--- config.mk ---
export PLATFORM = asap7
export DESIGN_NAME = instr_encoder
export DESIGN_NICKNAME = d
export VERILOG_FILES = /design/src/rtl/instr_encoder.sv
export SDC_FILE = /design/constraint.sdc
export NUM_CORES = 1
export LEC_CHECK = 0
export BUFFER_PORTS_ARGS = -buffer_cell BUFx4_ASAP7_75t_R
export CORE_UTILIZATION = 50
export CORNER = BC
export CTS_CLUSTER_DIAMETER = 50
export DETAILED_ROUTE_END_ITERATION = 6
export GPL_TIMING_DRIVEN = 0
export PLACE_DENSITY = 0.82
export SYNTH_ARGS = -nofsm -noshare
export SYNTH_HDL_FRONTEND = slang
export SYNTH_SLANG_ARGS = --single-unit
--- constraint.sdc ---
# times in ps, capacitances in fF
create_clock -name clk -period 350 [get_ports clk]
set_clock_uncertainty 20 [all_clocks]
set_input_delay 105 -clock clk [delete_from_list [all_inputs] [get_ports clk]]
set_output_delay 105 -clock clk [all_outputs]
set_load 10 [all_outputs]
--- src/rtl/instr_encoder.sv ---
// RISC-V instruction word encoder: turns a field-level request into one encoded
// word (or a LUI/ADDI pair for the LI pseudo-op) behind a valid/ready output slot.
module instr_encoder #(
  parameter bit LI_COMPRESS = 1'b1
) (
  input  logic        clk,
  input  logic        reset,
  input  logic        in_valid,
  output logic        in_ready,
  input  logic [2:0]  in_fmt,
  input  logic [6:0]  in_opcode,
  input  logic [2:0]  in_func3,
  input  logic [6:0]  in_func7,
  input  logic [4:0]  in_rd,
  input  logic [4:0]  in_rs1,
  input  logic [4:0]  in_rs2,
  input  logic [31:0] in_imm,
  output logic        out_valid,
  input  logic        out_ready,
  output logic [31:0] out_instr,
  output logic        out_last,
  output logic        error
);

  localparam logic [6:0] OP_LUI = 7'b0110111;
  localparam logic [6:0] OP_IMM = 7'b0010011;

  typedef enum logic [1:0] {IDLE, EMIT, EMIT2} state_t;

  state_t      state, state_n;
  logic [31:0] pend_instr;
  logic [31:0] word0, word1;
  logic [31:0] li_sum;
  logic [19:0] li_hi;
  logic [11:0] li_lo;
  logic        two_word, bad, accept, is_shift;

  // Encode the request as presented; only the accepted one is captured.
  always_comb begin
    word0    = '0;
    word1    = '0;
    two_word = 1'b0;
    bad      = 1'b0;
    li_sum   = in_imm + 32'h0000_0800;
    li_hi    = li_sum[31:12];
    li_lo    = in_imm[11:0];
    is_shift = (in_opcode == OP_IMM) && (in_func3 == 3'b001 || in_func3 == 3'b101);
    case (in_fmt)
      3'd0: word0 = {in_func7, in_rs2, in_rs1, in_func3, in_rd, in_opcode};
      3'd1: begin
        if (is_shift) word0 = {in_func7, in_imm[4:0], in_rs1, in_func3, in_rd, in_opcode};
        else          word0 = {in_imm[11:0], in_rs1, in_func3, in_rd, in_opcode};
      end
      3'd2: word0 = {in_imm[11:5], in_rs2, in_rs1, in_func3, in_imm[4:0], in_opcode};
      3'd3: begin
        word0 = {in_imm[12], in_imm[10:5], in_rs2, in_rs1, in_func3,
                 in_imm[4:1], in_imm[11], in_opcode};
        bad   = in_imm[0];
      end
      3'd4: word0 = {in_imm[31:12], in_rd, in_opcode};
      3'd5: begin
        word0 = {in_imm[20], in_imm[10:1], in_imm[11], in_imm[19:12], in_rd, in_opcode};
        bad   = in_imm[0];
      end
      3'd6: begin
        // HI carries the +0x800 so the sign-extended ADDI low part lands exactly.
        if (LI_COMPRESS && li_hi == 20'd0) begin
          word0 = {li_lo, 5'd0, 3'b000, in_rd, OP_IMM};
        end else if (LI_COMPRESS && li_lo == 12'd0) begin
          word0 = {li_hi, in_rd, OP_LUI};
        end else begin
          word0    = {li_hi, in_rd, OP_LUI};
          word1    = {li_lo, in_rd, 3'b000, in_rd, OP_IMM};
          two_word = 1'b1;
        end
      end
      default: bad = 1'b1;
    endcase
  end

  always_comb begin
    in_ready = !reset && (state == IDLE || (state == EMIT && out_last && out_ready));
    accept   = in_valid && in_ready;
    state_n  = state;
    case (state)
      IDLE:  if (accept && !bad) state_n = EMIT;
      EMIT: begin
        if (out_ready) begin
          if (!out_last)           state_n = EMIT2;
          else if (accept && !bad) state_n = EMIT;
          else                     state_n = IDLE;
        end
      end
      EMIT2:   state_n = EMIT;
      default: state_n = IDLE;
    endcase
  end

  always_ff @(posedge clk) begin
    if (reset) begin
      state      <= IDLE;
      out_valid  <= 1'b0;
      out_instr  <= '0;
      out_last   <= 1'b0;
      error      <= 1'b0;
      pend_instr <= '0;
    end else begin
      state     <= state_n;
      out_valid <= (state_n == EMIT);
      error     <= accept && bad;
      if (accept && !bad) begin
        out_instr  <= word0;
        out_last   <= !two_word;
        pend_instr <= word1;
      end else if (state == EMIT && out_ready && !out_last) begin
        out_instr <= pend_instr;
        out_last  <= 1'b1;
      end
    end
  end

endmodule

==> results.md, run 1 <==
* Status: finished clean
* Netlist cell types at 39
* Crit-path cells: BUFx4, AND4x2, BUFx6f, NAND3x2, XNOR2x2, OR5x1, OR5x1, OA211x2, BUFx6f, AO32x1
* Net Sw Frac at 32.7%
* Clock latency on the worst-skew pair at between 40 and 50 ps
* Total gr overflow at 0
* Crit path max-delay cell type: OR5x1
* Max Slew Vio Count at 0
* Placed Instances at 677
* Die width at between 10 and 15 um
* DIE HEIGHT at about 13 um
* Endpoints failing hold at 0
* Pleak at between 40 and 50 nW
* CTS tree: done
* Reg clk slew, reported paths at 21 ps
* # setup viols final at 0
* Final #Nets at 675
* Cells after Synth at 500
* Hold_sp: out_last$_SDFFE_PP0P_
* Ratio of cells with drive above 1 in the final layout at between 40% and 50%
* Worst slack, placed at -49.0 ps
* Synth area leaders: DFFHQNx1 26%, AO32x1 5.9%, INVx1 5.1%
* DRT M2 WL at 479 um
* CP Class: in -> reg
* Number of buffers created by CTS at 5
* WL final at ~1500 um
* Rel. slew slack at a little under nine tenths
* I/O pins at between 100 and 150
* Worst-Margin Slew at ~45 ps
* Post-CTS sizing at 0
* Hold Path Depth at 1
* Number of global-route vias before repair at about 5100
* Synth top area share at approximately a quarter
* Final WS setup at ~1.9 ps
* CP arrival at about 370 ps
* I/O Buffers at 97
* Crit-path max FO at 10
* NetSw at ~0.00021 W
* Clk pwr share at between 20% and 30%
* Non-Filler Instances at roughly 690
* Combinational fraction of design power at ~38%
* Layout area overhead at 23.1%
* Max-cap violation count at 0
* CTS Buffer Depth at 2
* Critical Path Max Stage Delay at around 46 ps
* Final ANT Viol Nets at 0
* Period utilization at between 90 and 100%
* Peak Freq at about 2900 MHz
* Power density cells at around 8700 nW/um^2
* Htree depth at 2
* Area leader, netlist: DFFHQNx1
* Sequential Power Share at between 40 and 50%
* Startpoint types: input port
* Post-DP HPWL at 1250 um
* DR vias at around 5400
* Register area share after synthesis at 26.5%
* Most frequent cells in the layout: 102 x BUFx4, 70 x INVx1, 54 x DFFHQNx1
* Antenna cells at 0
* RSZ-0062 raised after global routing: false
* Worst setup EP type: register
* Largest net degree at the start of global routing at 16
* GP Congestion at between 0.5 and 0.6
* Drt initial violations at 132
* Post-DR vias/cell at 7.86
* Drt drc at 0
* Syn nets at roughly 570
* Placed cell area at between 70 and 80 sq um
* CTS root buf: BUFx4
* Avg Cell Area, Syn at 0.119 sq um
* Core area at 117 sq um
* Post-CTS setup buffer count at 0
* Reg-to-reg slack, setup at 99 ps
* Hold EP: out_last$_SDFFE_PP0P_
* Global Route Usage Sum at 11.2%
* # rows at 40
* Hold WS at 23.3 ps
* Syn Std Cell Area at 59.5 sq um
* Post-layout util at roughly 62%
* Seq cells post-synth at 54
* Req. time, crit path at 372 ps
* Starting Density at about half
* Hold Crit Class: reg -> reg
* Peak supply drop at around 6.1 mV
* Routed wl M3 at 773 um
* Final min period at roughly 350 ps
* Post-CTS Hold Fix Bufs at 0
* Drt pass-1 iters at 4
* P_int at 0.000429 W
* Worst r2r dst: out_instr[26]$_SDFFE_PP0P_
* First-pass GRT wire length at approximately 2400 um
* Die ar. at about 170 sq um
* Clock net sink count at 54
* Commonest non-fill, non-tap cell in the layout: BUFx4
* WL/cell at 2.24 um
* Final Cell Area at between 70 and 80 sq um
* Worst-case reg-to-reg path depth at 8
* Yosys warnings at 1
* M4 WL at around 190 um
* Reg-to-Reg Start: out_last$_SDFFE_PP0P_
sequential cells by signal, summed over array words and instances (netlist names):
signal,count
out_instr,32
pend_instr,18
error,1
out_last,1
out_valid,1
state,1
layer usage:
metal  global-route usage, %  share of wire [%]
M2                      23.4                 31
M3                      24.2                 50
M4                      2.74                 13
M5                      3.70                5.6
M6                         0                  0
M7                         0                  0
how the worst max path moves through the flow:
stage / start / to / slack (ps)
finish: in_imm[15] / pend_instr[27]$_SDFFE_PP0P_ / 2
global route: in_imm[15] / pend_instr[27]$_SDFFE_PP0P_ / 0.4
CTS: in_imm[15] / pend_instr[22]$_SDFFE_PP0P_ / 3
detailed placement: in_imm[15] / pend_instr[22]$_SDFFE_PP0P_ / -49
global placement: in_imm[15] / pend_instr[26]$_SDFFE_PP0P_ / -46
floorplan: in_imm[19] / pend_instr[20]$_SDFFE_PP0P_ / -14
stage by stage:
stage          total power (W)  TNS [ps]
6_report              0.000638         0
4_1_cts               0.000636         0
5_1_grt               0.000652         0
3_5_place_dp          0.000508      -984
2_1_floorplan         0.000439      -200
3_3_place_gp          0.000506      -922
cell usage after synthesis:
master,number
BUFx6f,4
MAJx2,1
AND3x4,1
OR5x1,6
AO21x1,31
AOI22x1,2
OR4x1,5
AND5x1,8
AO22x1,8
AOI21x1,7
AO222x2,5
AND4x2,1
INVx1,70
OA21x2,29
DFFHQNx1,54
AOI211x1,13
OR3x1,10
NAND3x2,1
BUFx3,2
AND2x2,31
OR2x2,18
BUFx4f,1
OA211x2,21
AND3x2,1
AO221x1,11
OAI21x1,3
NOR2x1,10
BUFx2,31
AND5x2,1
AO32x1,30
NOR3x1,1
XNOR2x2,9
NAND2x1,27
OA22x2,9
NAND3x1,2
XOR2x2,4
AND4x1,10
AO211x2,1
AND3x1,21
cell families after synthesis:
kind of cell             after synthesis  synth area share [%]
XOR/XNOR                              13                  3.51
adder cells (fa/ha/maj)                1                 0.221
AO/OA/AOI/OAI                        170                  34.3
AND/OR/NAND/NOR                      154                  25.0
buffers and inverters                108                  10.4
flip-flops                            54                  26.5
worst max-delay path, delay by kind of cell:
family	cells	cell delay [ps]
AOI/OAI and AO/OA	2	59
xor gates and xnor gates	1	21
buffers and inverters	3	57
and+or+nand+nor	4	123
final cells by class:
class	instances	area (sq um)
fill	608	44.0
multi-input combinational	338	38.0
sequential	54	15.7
timing repair buffer	97	9.90
buffer	38	3.25
inverter	70	3.06
tap	80	2.33
clock buffer	8	0.933
power groups by stage:
| stage | Combinational, W | Clock, W | Sequential, W |
|---|---|---|---|
| after floorplan | 0.000172 | 0 | 0.000266 |
| after global placement | 0.000239 | 0 | 0.000267 |
| after detailed placement | 0.000241 | 0 | 0.000267 |
| after CTS | 0.000241 | 0.000137 | 0.000258 |
| after global routing | 0.000250 | 0.000144 | 0.000258 |
| final | 0.000242 | 0.000138 | 0.000258 |
(Power assumes the default switching activity.)
==> run 2: changes to the inputs <==
CORE_UTILIZATION = 45   (was 50)
PLACE_DENSITY = 0.75   (was 0.82)
==> results.md, run 2 (synthesis results as in run 1) <==
* Status: finished clean
* Worst-Margin Slew at 43.2 ps
* CTS Buffer Depth at 2
* Fillcell total at slightly above 700
* Commonest non-fill, non-tap cell in the layout: BUFx4
* Peak Freq at about 2900 MHz
* Crit-path cells: BUFx4, AND4x2, BUFx6f, NAND3x2, XNOR2x2, OR5x1, OR5x1, OA211x2, BUFx6f, AOI211x1
* Hold Path Depth at 1
* Max-cap violation count at 0
* Final #Nets at between 600 and 700
* Endpoints failing hold at 0
* Max reg flops at 32
* Regs by FF count: out_instr: 32 flops, pend_instr: 18 flops
* Reg-to-Reg Start: out_last$_SDFFE_PP0P_
* Die ar. at approximately 180 sq um
* Largest net degree at the start of global routing at 16
* Total gr overflow at 0
* Drt pass-1 iters at 4
* First-pass GRT wire length at approximately 2400 um
* Antenna cells at 0
* Core area at around 130 sq um
* Post-DP HPWL at 1270 um
* Number of buffers created by CTS at 5
* Hold_sp: out_last$_SDFFE_PP0P_
* Hold WS at roughly 24 ps
* Die width at about 13 um
* CP Depth at 10
* Post-DR vias/cell at 7.71
* CP Class: in -> reg
* RSZ-0062 raised after global routing: false
* # rows at 42
* Number of global-route vias before repair at a little under 5000
* Worst r2r dst: out_instr[30]$_SDFFE_PP0P_
* Layout area overhead at 23.0%
* WL final at roughly 1600 um
* WL/cell at roughly 2.3 um
* Reg clk slew, reported paths at ~20 ps
* GP Congestion at 0.590
* CTS tree: done
* Most flops, register: out_instr
* Worst-case reg-to-reg path depth at 8
* Hold EP: out_last$_SDFFE_PP0P_
* Htree depth at 2
* DR vias at approximately 5300
* Period utilization at a little over nine tenths
* Multi-input logic area at between 30 and 40 sq um
* Global Route Usage Sum at between 10 and 15%
* Drt drc at 0
* Final ANT Viol Nets at 0
* Starting Density at between 40% and 50%
* # setup viols final at 0
* Max Slew Vio Count at 0
* Clock net sink count at 54
* Worst path bufs/invs at 3
* Non-Filler Instances at ~690
* Req. time, crit path at 362 ps
* Most frequent cells in the layout: 102 x BUFx4, 70 x INVx1, 54 x DFFHQNx1
* Final min period at around 350 ps
* Worst setup EP type: register
* DIE HEIGHT at between 10 and 15 um
* Hold Crit Class: reg -> reg
* Crit path max-delay cell type: OR5x1
* I/O Buffers at 97
* Peak supply drop at 3.32 mV
* Reg-to-reg slack, setup at between 90 and 100 ps
* CP arrival at ~360 ps
* CP top delay family: simple AND/OR/NAND/NOR gates
* Power density cells at about 8400 nW/um^2
* Pleak at roughly 47 nW
* Startpoint types: input port
* I/O pins at approximately 110
* Rel. slew slack at between 80 and 90%
* Register Area at between 15 and 20 sq um
* Ratio of cells with drive above 1 in the final layout at about 46%
* Clock latency on the worst-skew pair at about 43 ps
* Drt initial violations at roughly 100
* Critical Path Max Stage Delay at 45 ps
* Placed Instances at about 680
* CTS root buf: BUFx4
* Crit-path max FO at 10
* Worst Setup SP: in_imm[15]
run 2: cell count changes in the layout (fill, tap and decap cells not counted):
cell,delta
INVx3,+1
BUFx2,+1
BUFx12,-1
BUFx4f,-1
run 2: worst max-delay path by stage:
stage | endpoint
floorplan | pend_instr[20]$_SDFFE_PP0P_
global placement | pend_instr[26]$_SDFFE_PP0P_
detailed placement | pend_instr[24]$_SDFFE_PP0P_
CTS | pend_instr[24]$_SDFFE_PP0P_
global route | pend_instr[24]$_SDFFE_PP0P_
finish | out_last$_SDFFE_PP0P_
run 2: what timing repair did:
item,4_1_cts,5_1_grt
setup buffers,0,0
hold buffers,0,0
setup endpoints to repair,0,9
gates resized for setup,0,1
run 2: where the power goes:
part	total, W	switching (W)	internal [W]
Combinational	0.000242	0.000129	0.000114
Sequential	0.000258	0.00000673	0.000251
Clock	0.000117	0.0000740	0.0000434
Total	0.000618	0.000209	0.000408
run 2: final cells by class:
class / count / area share (%)
clock buffer: 7 / 0.897
sequential: 54 / 21.5
clock inverter: 1 / 0.0997
tap: 84 / 3.35
buffer: 38 / 4.44
inverter: 70 / 4.19
timing repair buffer: 97 / 13.5
multi-input combinational: 338 / 52.0
run 2: stage by stage:
step                      utilization (%)  setup WS, ps  setup TNS [ps]  total power [W]  area, sq um
after floorplan                         -         -14.5            -200         0.000439         60.1
after global placement               55.8         -47.0            -949         0.000507         72.4
after detailed placement             55.8         -49.2            -994         0.000508         72.4
after CTS                            56.3          4.72               0         0.000617         73.1
after global routing                 56.3          1.24               0         0.000632         73.1
final                                56.3          3.85               0         0.000618         73.1
run 2: metal layers:
layer / share of wire (%) / track usage (%) / vias to the layer above / routed length [um]
M1: - / - / 2034 / -
M2: 36 / 22.8 / 2790 / 567
M3: 49 / 21.4 / 410 / 765
M4: 11 / 2.74 / 81 / 165
M5: 4.5 / 3.51 / 0 / 71
M6: 0 / 0 / 0 / 0
M7: 0 / 0 / - / 0
==> run 3: changes to the inputs <==
PLACE_DENSITY = 0.73   (was 0.75)
clock period = 370 ps   (was 350 ps; I/O delays follow)
==> results.md, run 3 (synthesis results as in run 1) <==
* Final ANT Viol Nets at 0
* M2 usage at between 20% and 30%
* Layout area overhead at 23.6%
* Combinational fraction of design power at ~36%
* Hold WS at around 24 ps
* DIE HEIGHT at between 10 and 15 um
* Drt initial violations at 110
* Global Route Usage Sum at around a tenth
* Critical Path Max Stage Delay at 26 ps
* Largest net degree at the start of global routing at 18
* Hold Crit Class: reg -> reg
* Final #Nets at 675
* M4 Use GR at 2.56%
* CTS Buffer Depth at 2
* Total gr overflow at 0
* Crit-path cells: BUFx2, INVx1, BUFx2, AND3x1, BUFx4
* Busiest grt layer: M2
* Number of buffers created by CTS at 5
* I/O pins at about 110
* Post-CTS sizing at 0
* Post-layout util at around 57%
* Die width at roughly 13 um
* Max-cap violation count at 0
* Post-CTS setup buffer count at 0
* Worst Setup SP: reset
* Post-DP HPWL at roughly 1300 um
* Clk pwr share at about a quarter
* Post-CTS Hold Fix Bufs at 0
* Peak supply drop at just under 3 mV
* Commonest non-fill, non-tap cell in the layout: BUFx4
* WL final at 1570 um
* Req. time, crit path at ~240 ps
* P_int at ~0.00043 W
* NetSw at ~0.00020 W
* Drt drc at 0
* Startpoint types: input port
* Number of global-route vias before repair at between 5000 and 6000
* GP Congestion at between 0.5 and 0.6
* CP Class: in -> out
* WL/cell at around 2.3 um
* Sequential Power Share at a little under two fifths
* Placed Instances at a little under 700
* CTS root buf: BUFx4
* First-pass GRT wire length at roughly 2400 um
* Core area at roughly 130 sq um
* Power density cells at between 8000 and 9000 nW/um^2
* Ratio of cells with drive above 1 in the final layout at between 40% and 50%
* Htree depth at 2
* Status: finished clean
* Reg-to-Reg Start: out_last$_SDFFE_PP0P_
* Regs by FF count: out_instr: 32 flops, pend_instr: 18 flops
* Final min period at between 300 and 400 ps
* # rows at 42
* Crit-path max FO at 10
* Die ar. at ~180 sq um
* Clock latency on the worst-skew pair at 47 ps
* Worst-Margin Slew at ~43 ps
* Most flops, register: out_instr
* Pleak at ~48 nW
* Clock net sink count at 54
* Crit path max-delay cell type: BUFx2
* Endpoints failing hold at 0
* # setup viols final at 0
* Reg clk slew, reported paths at between 20 and 30 ps
* I/O Buffers at 97
* Non-Filler Instances at a little under 700
* Post-DR vias/cell at 7.74
* CP arrival at roughly 220 ps
* Most frequent cells in the layout: 102 x BUFx4, 70 x INVx1, 54 x DFFHQNx1
* Starting Density at a little under half
* Net Sw Frac at between 30% and 40%
* Hold_sp: out_last$_SDFFE_PP0P_
* Peak Freq at roughly 2800 MHz
* Period utilization at 95.7%
* Max Slew Vio Count at 0
* Antenna cells at 0
* M3 usage at between 20% and 30%
* DR vias at between 5000 and 6000
* RSZ-0062 raised after global routing: false
* Max reg flops at 32
* Worst setup EP type: primary output
* Rel. slew slack at 86.5%
* CP dominant cell by count: BUFx2
* CTS tree: done
* Drt pass-1 iters at 4
run 3: stage by stage:
stage | TNS [ps] | instance area [sq um] | setup WS [ps] | power [W]
after floorplan | -3.20 | 59.9 | -0.533 | 0.000415
after global placement | -573 | 72.2 | -33.0 | 0.000480
after detailed placement | -611 | 72.2 | -36.6 | 0.000481
after CTS | 0 | 73.5 | 17.0 | 0.000639
after global routing | 0 | 73.5 | 11.5 | 0.000654
final | 0 | 73.5 | 15.9 | 0.000639
run 3: area by class of cell:
type	count	area, sq um
Clock buffer	7	1.18
Clock inverter	1	0.102
Inverter	70	3.06
Buffer	38	3.25
Sequential cell	54	15.7
Multi-Input combinational cell	338	37.8
Timing Repair Buffer	97	9.90
Tap cell	84	2.45
Fill cell	686	56.3
run 3: power groups by stage:
stage          sequential [W]  clock [W]  combinational, W
2_1_floorplan        0.000252          0          0.000163
3_3_place_gp         0.000253          0          0.000227
3_5_place_dp         0.000253          0          0.000228
4_1_cts              0.000244   0.000167          0.000228
5_1_grt              0.000244   0.000173          0.000236
6_report             0.000244   0.000166          0.000229
run 3: worst max-delay path, delay by kind of cell:
kind,cells,cell delay (ps)
and+or+nand+nor,1,20
buffers and inverters,4,89
run 3: per-layer routing:
metal  vias up  routed length (um)  share of wire, %
M6           0                   0                 0
M1        2034                   -                 -
M5           0                  79               5.0
M4          76                 174                11
M7           -                   0                 0
M2        2815                 543                35
M3         409                 770                49
run 3: path summary, 6_finish.rpt:
kind | end | depth (start not counted) | slack, ps
max | in_ready | 5 | 16
min | out_last$_SDFFE_PP0P_ | 1 | 24
max reg2reg | out_instr[30]$_SDFFE_PP0P_ | 8 | 111
min reg2reg | out_last$_SDFFE_PP0P_ | 1 | 24
